==> src/rtl/ps2_host_tx.sv <==
// ps2_host_tx
// Host-to-device PS/2 transmitter. Holds the clock line low to inhibit
// the device, then requests to send and shifts out one byte frame:
// start bit, 8 data bits LSB first, odd parity and stop. It then reads
// the device ACK. The data line only changes after a detected device
// clock falling edge.
//
// Ports
//   CLOCK_50   in   system clock, rising edge
//   reset      in   asynchronous active-low reset
//   start      in   send request, sampled only while idle
//   tx_data    in   byte to send
//   PS2_CLK    in   PS/2 clock line at the pin
//   PS2_DAT    in   PS/2 data line at the pin
//   ps2_clk_oe out  1 = pull clock line low
//   ps2_dat_oe out  1 = pull data line low
//   busy       out  frame in progress
//   done       out  one-cycle frame-complete pulse
//   ack_ok     out  device acknowledged (valid with done)
//   error      out  one-cycle timeout-abort pulse
module ps2_host_tx #(
    parameter int INHIBIT_CYCLES = 6000,
    parameter int TIMEOUT_CYCLES = 1000000
) (
    input  logic       CLOCK_50,
    input  logic       reset,
    input  logic       start,
    input  logic [7:0] tx_data,
    input  logic       PS2_CLK,
    input  logic       PS2_DAT,
    output logic       ps2_clk_oe,
    output logic       ps2_dat_oe,
    output logic       busy,
    output logic       done,
    output logic       ack_ok,
    output logic       error
);

    localparam int CNT_MAX = (INHIBIT_CYCLES > TIMEOUT_CYCLES) ? INHIBIT_CYCLES : TIMEOUT_CYCLES;
    localparam int CNT_W   = $clog2(CNT_MAX + 1);

    typedef enum logic [2:0] {
        ST_IDLE      = 3'd0,
        ST_INHIBIT   = 3'd1,
        ST_REQ       = 3'd2,
        ST_DATA      = 3'd3,
        ST_PARITY    = 3'd4,
        ST_STOP      = 3'd5,
        ST_ACK       = 3'd6,
        ST_WAIT_IDLE = 3'd7
    } state_t;

    // Odd parity bit: 1 when the byte has an even number of ones.
    function automatic logic odd_parity(input logic [7:0] b);
        return ~^b;
    endfunction

    state_t             state_r, next_state_s;
    logic [CNT_W-1:0]   cnt_r, cnt_nxt_s;
    logic [2:0]         bit_idx_r, bit_idx_nxt_s, bit_idx_inc_s;
    logic [7:0]         data_r, data_nxt_s;
    logic               parity_r, parity_nxt_s;
    logic               dat_oe_r, dat_oe_nxt_s;
    logic               ack_r, ack_nxt_s;
    logic               clk_oe_r, busy_r, done_r, error_r, error_nxt_s;
    logic               clk_meta_r, clk_sync_r, clk_prev_r;
    logic               dat_meta_r, dat_sync_r;
    logic               fe_s, in_frame_s, timeout_s;

    assign bit_idx_inc_s = bit_idx_r + 3'd1;
    assign fe_s          = clk_prev_r & ~clk_sync_r;
    assign in_frame_s    = (state_r == ST_REQ) || (state_r == ST_DATA) || (state_r == ST_PARITY) ||
                           (state_r == ST_STOP) || (state_r == ST_ACK);
    // Fires one cycle before the counter would reach the limit, so the
    // abort is visible exactly TIMEOUT_CYCLES cycles after the last clear.
    // A falling edge in that same cycle clears the counter instead.
    assign timeout_s     = in_frame_s && !fe_s && (cnt_r == CNT_W'(TIMEOUT_CYCLES - 1));

    // Next-state, counters and next values of the registered outputs.
    always_comb begin
        next_state_s  = state_r;
        cnt_nxt_s     = cnt_r;
        bit_idx_nxt_s = bit_idx_r;
        data_nxt_s    = data_r;
        parity_nxt_s  = parity_r;
        dat_oe_nxt_s  = dat_oe_r;
        ack_nxt_s     = ack_r;
        error_nxt_s   = 1'b0;
        case (state_r)
            ST_IDLE: begin
                dat_oe_nxt_s = 1'b0;
                if (start) begin
                    data_nxt_s    = tx_data;
                    parity_nxt_s  = odd_parity(tx_data);
                    cnt_nxt_s     = {CNT_W{1'b0}};
                    bit_idx_nxt_s = 3'd0;
                    ack_nxt_s     = 1'b0;
                    next_state_s  = ST_INHIBIT;
                end else begin
                    cnt_nxt_s     = {CNT_W{1'b0}};
                end
            end
            ST_INHIBIT: begin
                if (cnt_r == CNT_W'(INHIBIT_CYCLES - 1)) begin
                    cnt_nxt_s    = {CNT_W{1'b0}};
                    dat_oe_nxt_s = 1'b1;
                    next_state_s = ST_REQ;
                end else begin
                    cnt_nxt_s    = cnt_r + CNT_W'(1);
                end
            end
            ST_REQ: begin
                if (fe_s) begin
                    cnt_nxt_s     = {CNT_W{1'b0}};
                    bit_idx_nxt_s = 3'd0;
                    dat_oe_nxt_s  = ~data_r[0];
                    next_state_s  = ST_DATA;
                end else begin
                    cnt_nxt_s     = cnt_r + CNT_W'(1);
                end
            end
            ST_DATA: begin
                if (fe_s) begin
                    cnt_nxt_s = {CNT_W{1'b0}};
                    if (bit_idx_r == 3'd7) begin
                        dat_oe_nxt_s  = ~parity_r;
                        next_state_s  = ST_PARITY;
                    end else begin
                        bit_idx_nxt_s = bit_idx_inc_s;
                        dat_oe_nxt_s  = ~data_r[bit_idx_inc_s];
                    end
                end else begin
                    cnt_nxt_s = cnt_r + CNT_W'(1);
                end
            end
            ST_PARITY: begin
                if (fe_s) begin
                    cnt_nxt_s    = {CNT_W{1'b0}};
                    dat_oe_nxt_s = 1'b0;
                    next_state_s = ST_STOP;
                end else begin
                    cnt_nxt_s    = cnt_r + CNT_W'(1);
                end
            end
            ST_STOP: begin
                if (fe_s) begin
                    cnt_nxt_s    = {CNT_W{1'b0}};
                    ack_nxt_s    = ~dat_sync_r;
                    next_state_s = ST_ACK;
                end else begin
                    cnt_nxt_s    = cnt_r + CNT_W'(1);
                end
            end
            ST_ACK: begin
                if (clk_sync_r && dat_sync_r) begin
                    cnt_nxt_s    = {CNT_W{1'b0}};
                    next_state_s = ST_WAIT_IDLE;
                end else if (fe_s) begin
                    cnt_nxt_s    = {CNT_W{1'b0}};
                end else begin
                    cnt_nxt_s    = cnt_r + CNT_W'(1);
                end
            end
            ST_WAIT_IDLE: begin
                dat_oe_nxt_s = 1'b0;
                next_state_s = ST_IDLE;
            end
            default: begin
                dat_oe_nxt_s = 1'b0;
                cnt_nxt_s    = {CNT_W{1'b0}};
                next_state_s = ST_IDLE;
            end
        endcase
        if (timeout_s) begin
            cnt_nxt_s    = {CNT_W{1'b0}};
            dat_oe_nxt_s = 1'b0;
            error_nxt_s  = 1'b1;
            next_state_s = ST_IDLE;
        end else begin
            error_nxt_s  = 1'b0;
        end
    end

    // State, datapath, synchronizers and registered outputs.
    always_ff @(posedge CLOCK_50 or negedge reset) begin
        if (!reset) begin
            state_r    <= ST_IDLE;
            cnt_r      <= {CNT_W{1'b0}};
            bit_idx_r  <= 3'd0;
            data_r     <= 8'h00;
            parity_r   <= 1'b0;
            dat_oe_r   <= 1'b0;
            ack_r      <= 1'b0;
            clk_oe_r   <= 1'b0;
            busy_r     <= 1'b0;
            done_r     <= 1'b0;
            error_r    <= 1'b0;
            clk_meta_r <= 1'b1;
            clk_sync_r <= 1'b1;
            clk_prev_r <= 1'b1;
            dat_meta_r <= 1'b1;
            dat_sync_r <= 1'b1;
        end else begin
            state_r    <= next_state_s;
            cnt_r      <= cnt_nxt_s;
            bit_idx_r  <= bit_idx_nxt_s;
            data_r     <= data_nxt_s;
            parity_r   <= parity_nxt_s;
            dat_oe_r   <= dat_oe_nxt_s;
            ack_r      <= ack_nxt_s;
            clk_oe_r   <= (next_state_s == ST_INHIBIT);
            busy_r     <= (next_state_s != ST_IDLE);
            done_r     <= (next_state_s == ST_WAIT_IDLE);
            error_r    <= error_nxt_s;
            clk_meta_r <= PS2_CLK;
            clk_sync_r <= clk_meta_r;
            clk_prev_r <= clk_sync_r;
            dat_meta_r <= PS2_DAT;
            dat_sync_r <= dat_meta_r;
        end
    end

    assign ps2_clk_oe = clk_oe_r;
    assign ps2_dat_oe = dat_oe_r;
    assign busy       = busy_r;
    assign done       = done_r;
    assign ack_ok     = ack_r;
    assign error      = error_r;

endmodule

==> config.mk <==
export PLATFORM = asap7
export DESIGN_NAME = ps2_host_tx
export DESIGN_NICKNAME = d
export VERILOG_FILES = /design/src/rtl/ps2_host_tx.sv
export SDC_FILE = /design/constraint.sdc
export NUM_CORES = 1
export LEC_CHECK = 0
export ABC_AREA = 0
export BUFFER_PORTS_ARGS = -buffer_cell BUFx4_ASAP7_75t_R
export CORE_UTILIZATION = 60
export CORNER = WC
export CTS_BUF_LIST = BUFx16f_ASAP7_75t_R
export CTS_CLUSTER_DIAMETER = 40
export DETAILED_ROUTE_END_ITERATION = 16
export GPL_TIMING_DRIVEN = 0
export PLACE_DENSITY_LB_ADDON = 0.25
export SLEW_MARGIN = 20
export SYNTH_ARGS = -nofsm -noshare
export SYNTH_HDL_FRONTEND = slang
export SYNTH_SLANG_ARGS = --single-unit
==> constraint.sdc <==
# times in ps, capacitances in fF
create_clock -name CLOCK_50 -period 548 [get_ports CLOCK_50]
set_input_delay 109.6 -clock CLOCK_50 [delete_from_list [all_inputs] [get_ports CLOCK_50]]
set_output_delay 109.6 -clock CLOCK_50 [all_outputs]
set_load 0.5 [all_outputs]
; After elaboration in Yosys (flattened, before gate mapping)
; Index checks and enable logic that the tools add are counted.
; Widths: inputs -> output; s select.
[word_totals]
reg_bits = 46
in_bits = 13
output_inout_bits = 6
word_cells = 100
[op_classes]
add_sub_neg = 2
order_cmp = 1
n_eq_ne = 21
muxes = 33
bitwise_logic = 6
reduce_logical = 21
[ops]
columns = operator, count
row1 = $mux 20, 4
row2 = $pmux 20 s4, 1
row3 = $mux 3, 13
row4 = $pmux 3 s8, 1
row5 = $add 20x1->20 const B, 1
row6 = $eq 20x13->1 const B, 1
row7 = $eq 20x20->1 const B, 1
row8 = $eq 3x3->1 const B, 6
row9 = $ne 3x3->1 const B, 4
row10 = $mux 1, 10
row11 = $ne 2x2->1 const B, 5
row12 = $reduce_and 5->1, 2
row13 = $pmux 3 s3, 1
row14 = $reduce_xnor 8->1, 1
row15 = $eq 3x1->1 const B, 2
row16 = $eq 3x2->1 const B, 2
row17 = $reduce_bool 3->1, 2
row18 = $reduce_bool 6->1, 1
row19 = $not 1->1, 5
row20 = $pmux 1 s5, 1
row21 = $reduce_bool 5->1, 1
row22 = $logic_or 1x1->1, 4
row23 = $lt 3x4->1 const B, 1
row24 = $reduce_or 4->1, 1
row25 = other kinds (11), 13

; Depth between registers and ports, before layout
[logic_depth]
word_depth = 9
depth_mapped = 8
ltp_nobuf = 7

; Least setup slack after synthesis
; OpenSTA, ideal clock, no wires.
[synth_path]
path_kind = reg2reg
startpoint = register cnt_r[12]
endpoint = register cnt_r[19]
setup_time_ps = 33.8
arrival_ps = 482.0
required_time_ps = 514.2
setup_slack_ps = 32.2
path_stages_with_launch = 7
n_path_buf = 0
period_less_slack_ps = 515.8
path_cell_list = DFFASRHQNx1 OR5x1 OR5x1 OR2x2 OR5x1 XOR2x2 AND2x2
[synth_via]
elab_chain_cells = 5
elab_cells_between_ends = 10
classes_between = add/sub: 1 / eq/ne: 2 / mux: 5 / reduce/logical: 2
[synth_lines]
columns = element, line_no
row1 = start: declaration, 59  ; logic [CNT_W-1:0] cnt_r, cnt_nxt_s;
row2 = start signal: assignment, 188  ; cnt_r <= {CNT_W{1'b0}};
row3 = start signal: assignment, 205  ; cnt_r <= cnt_nxt_s;
row4 = $add 20x1->20, --
row5 = $mux 20, --
row6 = $mux 20, 155  ; if (clk_sync_r && dat_sync_r) begin
row7 = $pmux 20 s4, 89  ; case (state_r)
row8 = $mux 20, 174  ; if (timeout_s) begin
; Several ways; a longest one is shown, not always the timed one.
; A chain may end at the register's enable or synchronous reset.

; Worst setup path after layout
[layout_path]
startpoint = register cnt_r[10]
endpoint = register cnt_r[19]
; The elaborated chain is that of the path after synthesis.

==> results.sh <==
export IMPL_status="finished clean"
export IMPL_p_leak_uw=0.488
export IMPL_core_rowCount=29
export IMPL_min_period_ps=537
export IMPL_dpl_instance_area_um2=44.0
export IMPL_gp_congestion=0.560
export IMPL_fmax_mhz=1860
export IMPL_drive_gt1_share_pct=27.9
export IMPL_grt_pass1_wl_um=1090
export IMPL_crit_top_cell="OR5x1"
export IMPL_r2r_end="cnt_r[19]"
export IMPL_max_stage_delay_ps=113
export IMPL_power_density_mw_per_mm2=5400
export IMPL_area_growth_pct=19.4
export IMPL_grt_pass1_vias=2517
export IMPL_vias=2692
export IMPL_die_h_um=10.0
export IMPL_final_max_slew_viol_count=0
export IMPL_cts_tree="done"
export IMPL_hold_start="PS2_CLK"
export IMPL_drt_vias_per_instance=6.75
export IMPL_grt_overflow_total=0
export IMPL_clk_pin_slew_ps=16
export IMPL_worstHoldPathCells=1
export IMPL_clock_root_buffer="BUFx16f"
export IMPL_pwr_share_seq_pct=36.0
export IMPL_port_buffers=18
export IMPL_p_int_uw=171
export IMPL_slew_headroom_pct=47.3
export IMPL_cp_required_ps=574
export IMPL_place_hpwl_um=477
export IMPL_worstSetupStartpointType="flop"
export IMPL_critPathTopFamily="simple AND/OR/NAND/NOR gates"
export IMPL_crit_path_end_kind="flop"
export IMPL_grt_max_degree=47
export IMPL_nets=353
export IMPL_clock_skew_ps=3.81
export IMPL_setup_viol=0
export IMPL_ys_ff_latch=46
export IMPL_track_usage_pct=8.40
export IMPL_drcViolationCount=0
export IMPL_cp_cell_sequence="OR5x1 -> OR5x1 -> OR2x2 -> OR5x1 -> XOR2x2 -> AND2x2"
export IMPL_rsz0062_at_grt="false"
export IMPL_rrSetupSlack_ps=11
export IMPL_hold_violations=0
export IMPL_drt_iter0_drc=70
export IMPL_seq_area_frac_synth_pct=45.3
export IMPL_swShare_pct=30.8
export IMPL_post_route_period_util_pct=97.9
export IMPL_h_tree_depth=2
export IMPL_synth_cell_area_um2=38.5
export IMPL_cts_made_buffers=5
export IMPL_postCtsHoldBufs=0
export IMPL_r2r_cells=6
export IMPL_diodes=0
export IMPL_tns_ps=0
export IMPL_cp_arrival_ps=563
export IMPL_critPathBufInv=0
export IMPL_critPathKind="flop to flop"
export IMPL_die_w_um=10.0
export IMPL_core_area_um2=62.2
export IMPL_initial_utilization_pct=61.9
export IMPL_fin_ws_ps=11.3
export IMPL_routedWlPerCell_um=1.62
export IMPL_min_to="clk_meta_r"
export IMPL_ir_worst_vdd_uv=2210
export IMPL_io_pin_count=19
export IMPL_clock_sinks=46
export IMPL_r2r_start="cnt_r[10]"
export IMPL_yosysWarnings=1
export IMPL_clk_latency_ps=56
export IMPL_detail_route_antenna_nets=0
export IMPL_path_max_fanout=4
export IMPL_crit_path_top_delay_cell="DFFASRHQNx1"
export IMPL_worstMarginPinSlew_ps=169
export IMPL_place_ws_ps=8.70
export IMPL_design_area_um2=45.9
export IMPL_first_pass_iters=3
export IMPL_maxCapViolCount=0
export IMPL_p_clk_share_pct=32.5
export IMPL_whs_ps=66.7
export IMPL_min_path_type="primary input to flop"
export IMPL_wirelength_um=646
export IMPL_combPwrFrac_pct=31.5
export IMPL_synthDistinctLibCells=30
export IMPL_die_area_um2=100
export IMPL_cts_path_max_buffers=2
export IMPL_syn_instance_count=268
export IMPL_syn_avg_cell_area_um2=0.144
export IMPL_p_sw_uw=76.3
==> Yosys cell counts, drive strengths merged <==
cell,n,area (µm²)
AND3,20,1.75
OR5,6,0.700
NOR3,3,0.481
XNOR2,9,1.44
NAND2,17,1.49
OR2,10,0.875
INV,26,1.14
OA22,2,0.292
OR4,8,0.816
OA21,6,0.612
XOR2,5,0.802
DFFASRHQN,46,17.4
AND2,16,1.46
OA211,9,1.05
OR3,11,0.962
BUF,9,0.816
OAI21,8,0.933
AO21,26,2.30
TIEHI,1,0.0437
AO32,3,0.350
NOR2,17,1.49
NAND3,1,0.160
AOI21,4,0.467
AO22,2,0.262
AO221,1,0.146
AND4,2,0.204
==> power groups by stage <==
stage	Combinational (µW)	Clock, µW	Sequential (µW)
3_5_place_dp	77.7	0	89.8
2_1_floorplan	63.9	0	87.6
3_3_place_gp	76.6	0	89.5
4_1_cts	78.0	81.2	89.0
5_1_grt	82.1	83.7	90.0
6_report	78.1	80.6	89.1
==> sequential cells by signal (all words and copies together), names as in the netlist <==
name and flops:
clk_prev_r 1, dat_sync_r 1, bit_idx_r 3, state_r 3
clk_meta_r 1, error 1, parity_r 1, ps2_dat_oe 1
clk_sync_r 1, ack_ok 1, cnt_r 20, dat_meta_r 1
busy 1, data_r 8, done 1, ps2_clk_oe 1
==> how the worst max path moves through the flow <==
stage               startpoint        end  slack (ps)  cells after the start
finish               cnt_r[10]  cnt_r[19]          11                      6
global route         cnt_r[10]  cnt_r[19]           1                      6
CTS                  cnt_r[12]  cnt_r[19]           6                      6
detailed placement   cnt_r[12]  cnt_r[19]           9                      6
global placement     cnt_r[12]  cnt_r[19]          14                      6
floorplan            cnt_r[12]  cnt_r[19]          32                      6
==> cells in the final DEF (no fill, tap or decap), drive strengths merged, types with 3 or more instances in the layout <==
cell       Yosys  routed
AND2          16      16
AND3          20      20
AO21          26      26
AO32           3       3
AOI21          4       4
BUF            9      34
DFFASRHQN     46      46
INV           26      29
NAND2         17      17
NOR2          17      17
NOR3           3       3
OA21           6       6
OA211          9       9
OAI21          8       8
OR2           10      10
OR3           11      11
OR4            8       8
OR5            6       6
TIEHI          1      46
XNOR2          9       9
XOR2           5       5
==> metal layers <==
metal | routed length (µm) | GRT usage (%)
M3 | 333 | 18.0
M6 | 0 | 0
M4 | 62 | 2.01
M2 | 232 | 18.4
M5 | 17 | 2.31
M7 | 0 | 0
==> cells by family (layout without fill, tap and decap cells) <==
family / Yosys count / after routing / share of synthesized area (%)
simple gates: 111 / 111 / 27.0
compound gates: 61 / 61 / 16.7
flops: 46 / 46 / 45.3
buf+inv: 35 / 63 / 5.08
xor+xnor: 14 / 14 / 5.84
other cells: 1 / 46 / 0.114
==> timing repair <==
action | CTS | global route
setup buffers | 0 | 2
gates resized for setup | 0 | 0
endpoints found under the setup margin | 0 | 1
==> layout make-up <==
type / instances / area (µm²)
Buffer: 9 / 0.816
Clock buffer: 5 / 1.60
Clock inverter: 3 / 0.204
Fill cell: 312 / 16.2
Inverter: 26 / 1.14
Multi-Input combinational cell: 186 / 19.0
Sequential cell: 46 / 17.4
Tap cell: 58 / 1.69
Tie cell: 46 / 2.01
Timing Repair Buffer: 20 / 1.98
==> through the flow <==
step                std cells  power, µW  utilization, %
finish                    399        248            73.9
global route              399        256            73.9
CTS                       397        248            73.7
detailed placement        389        167            70.7
global placement          389        166            70.7
floorplan                 313        151               -
Note: power is estimated with default switching activity, not from simulation.
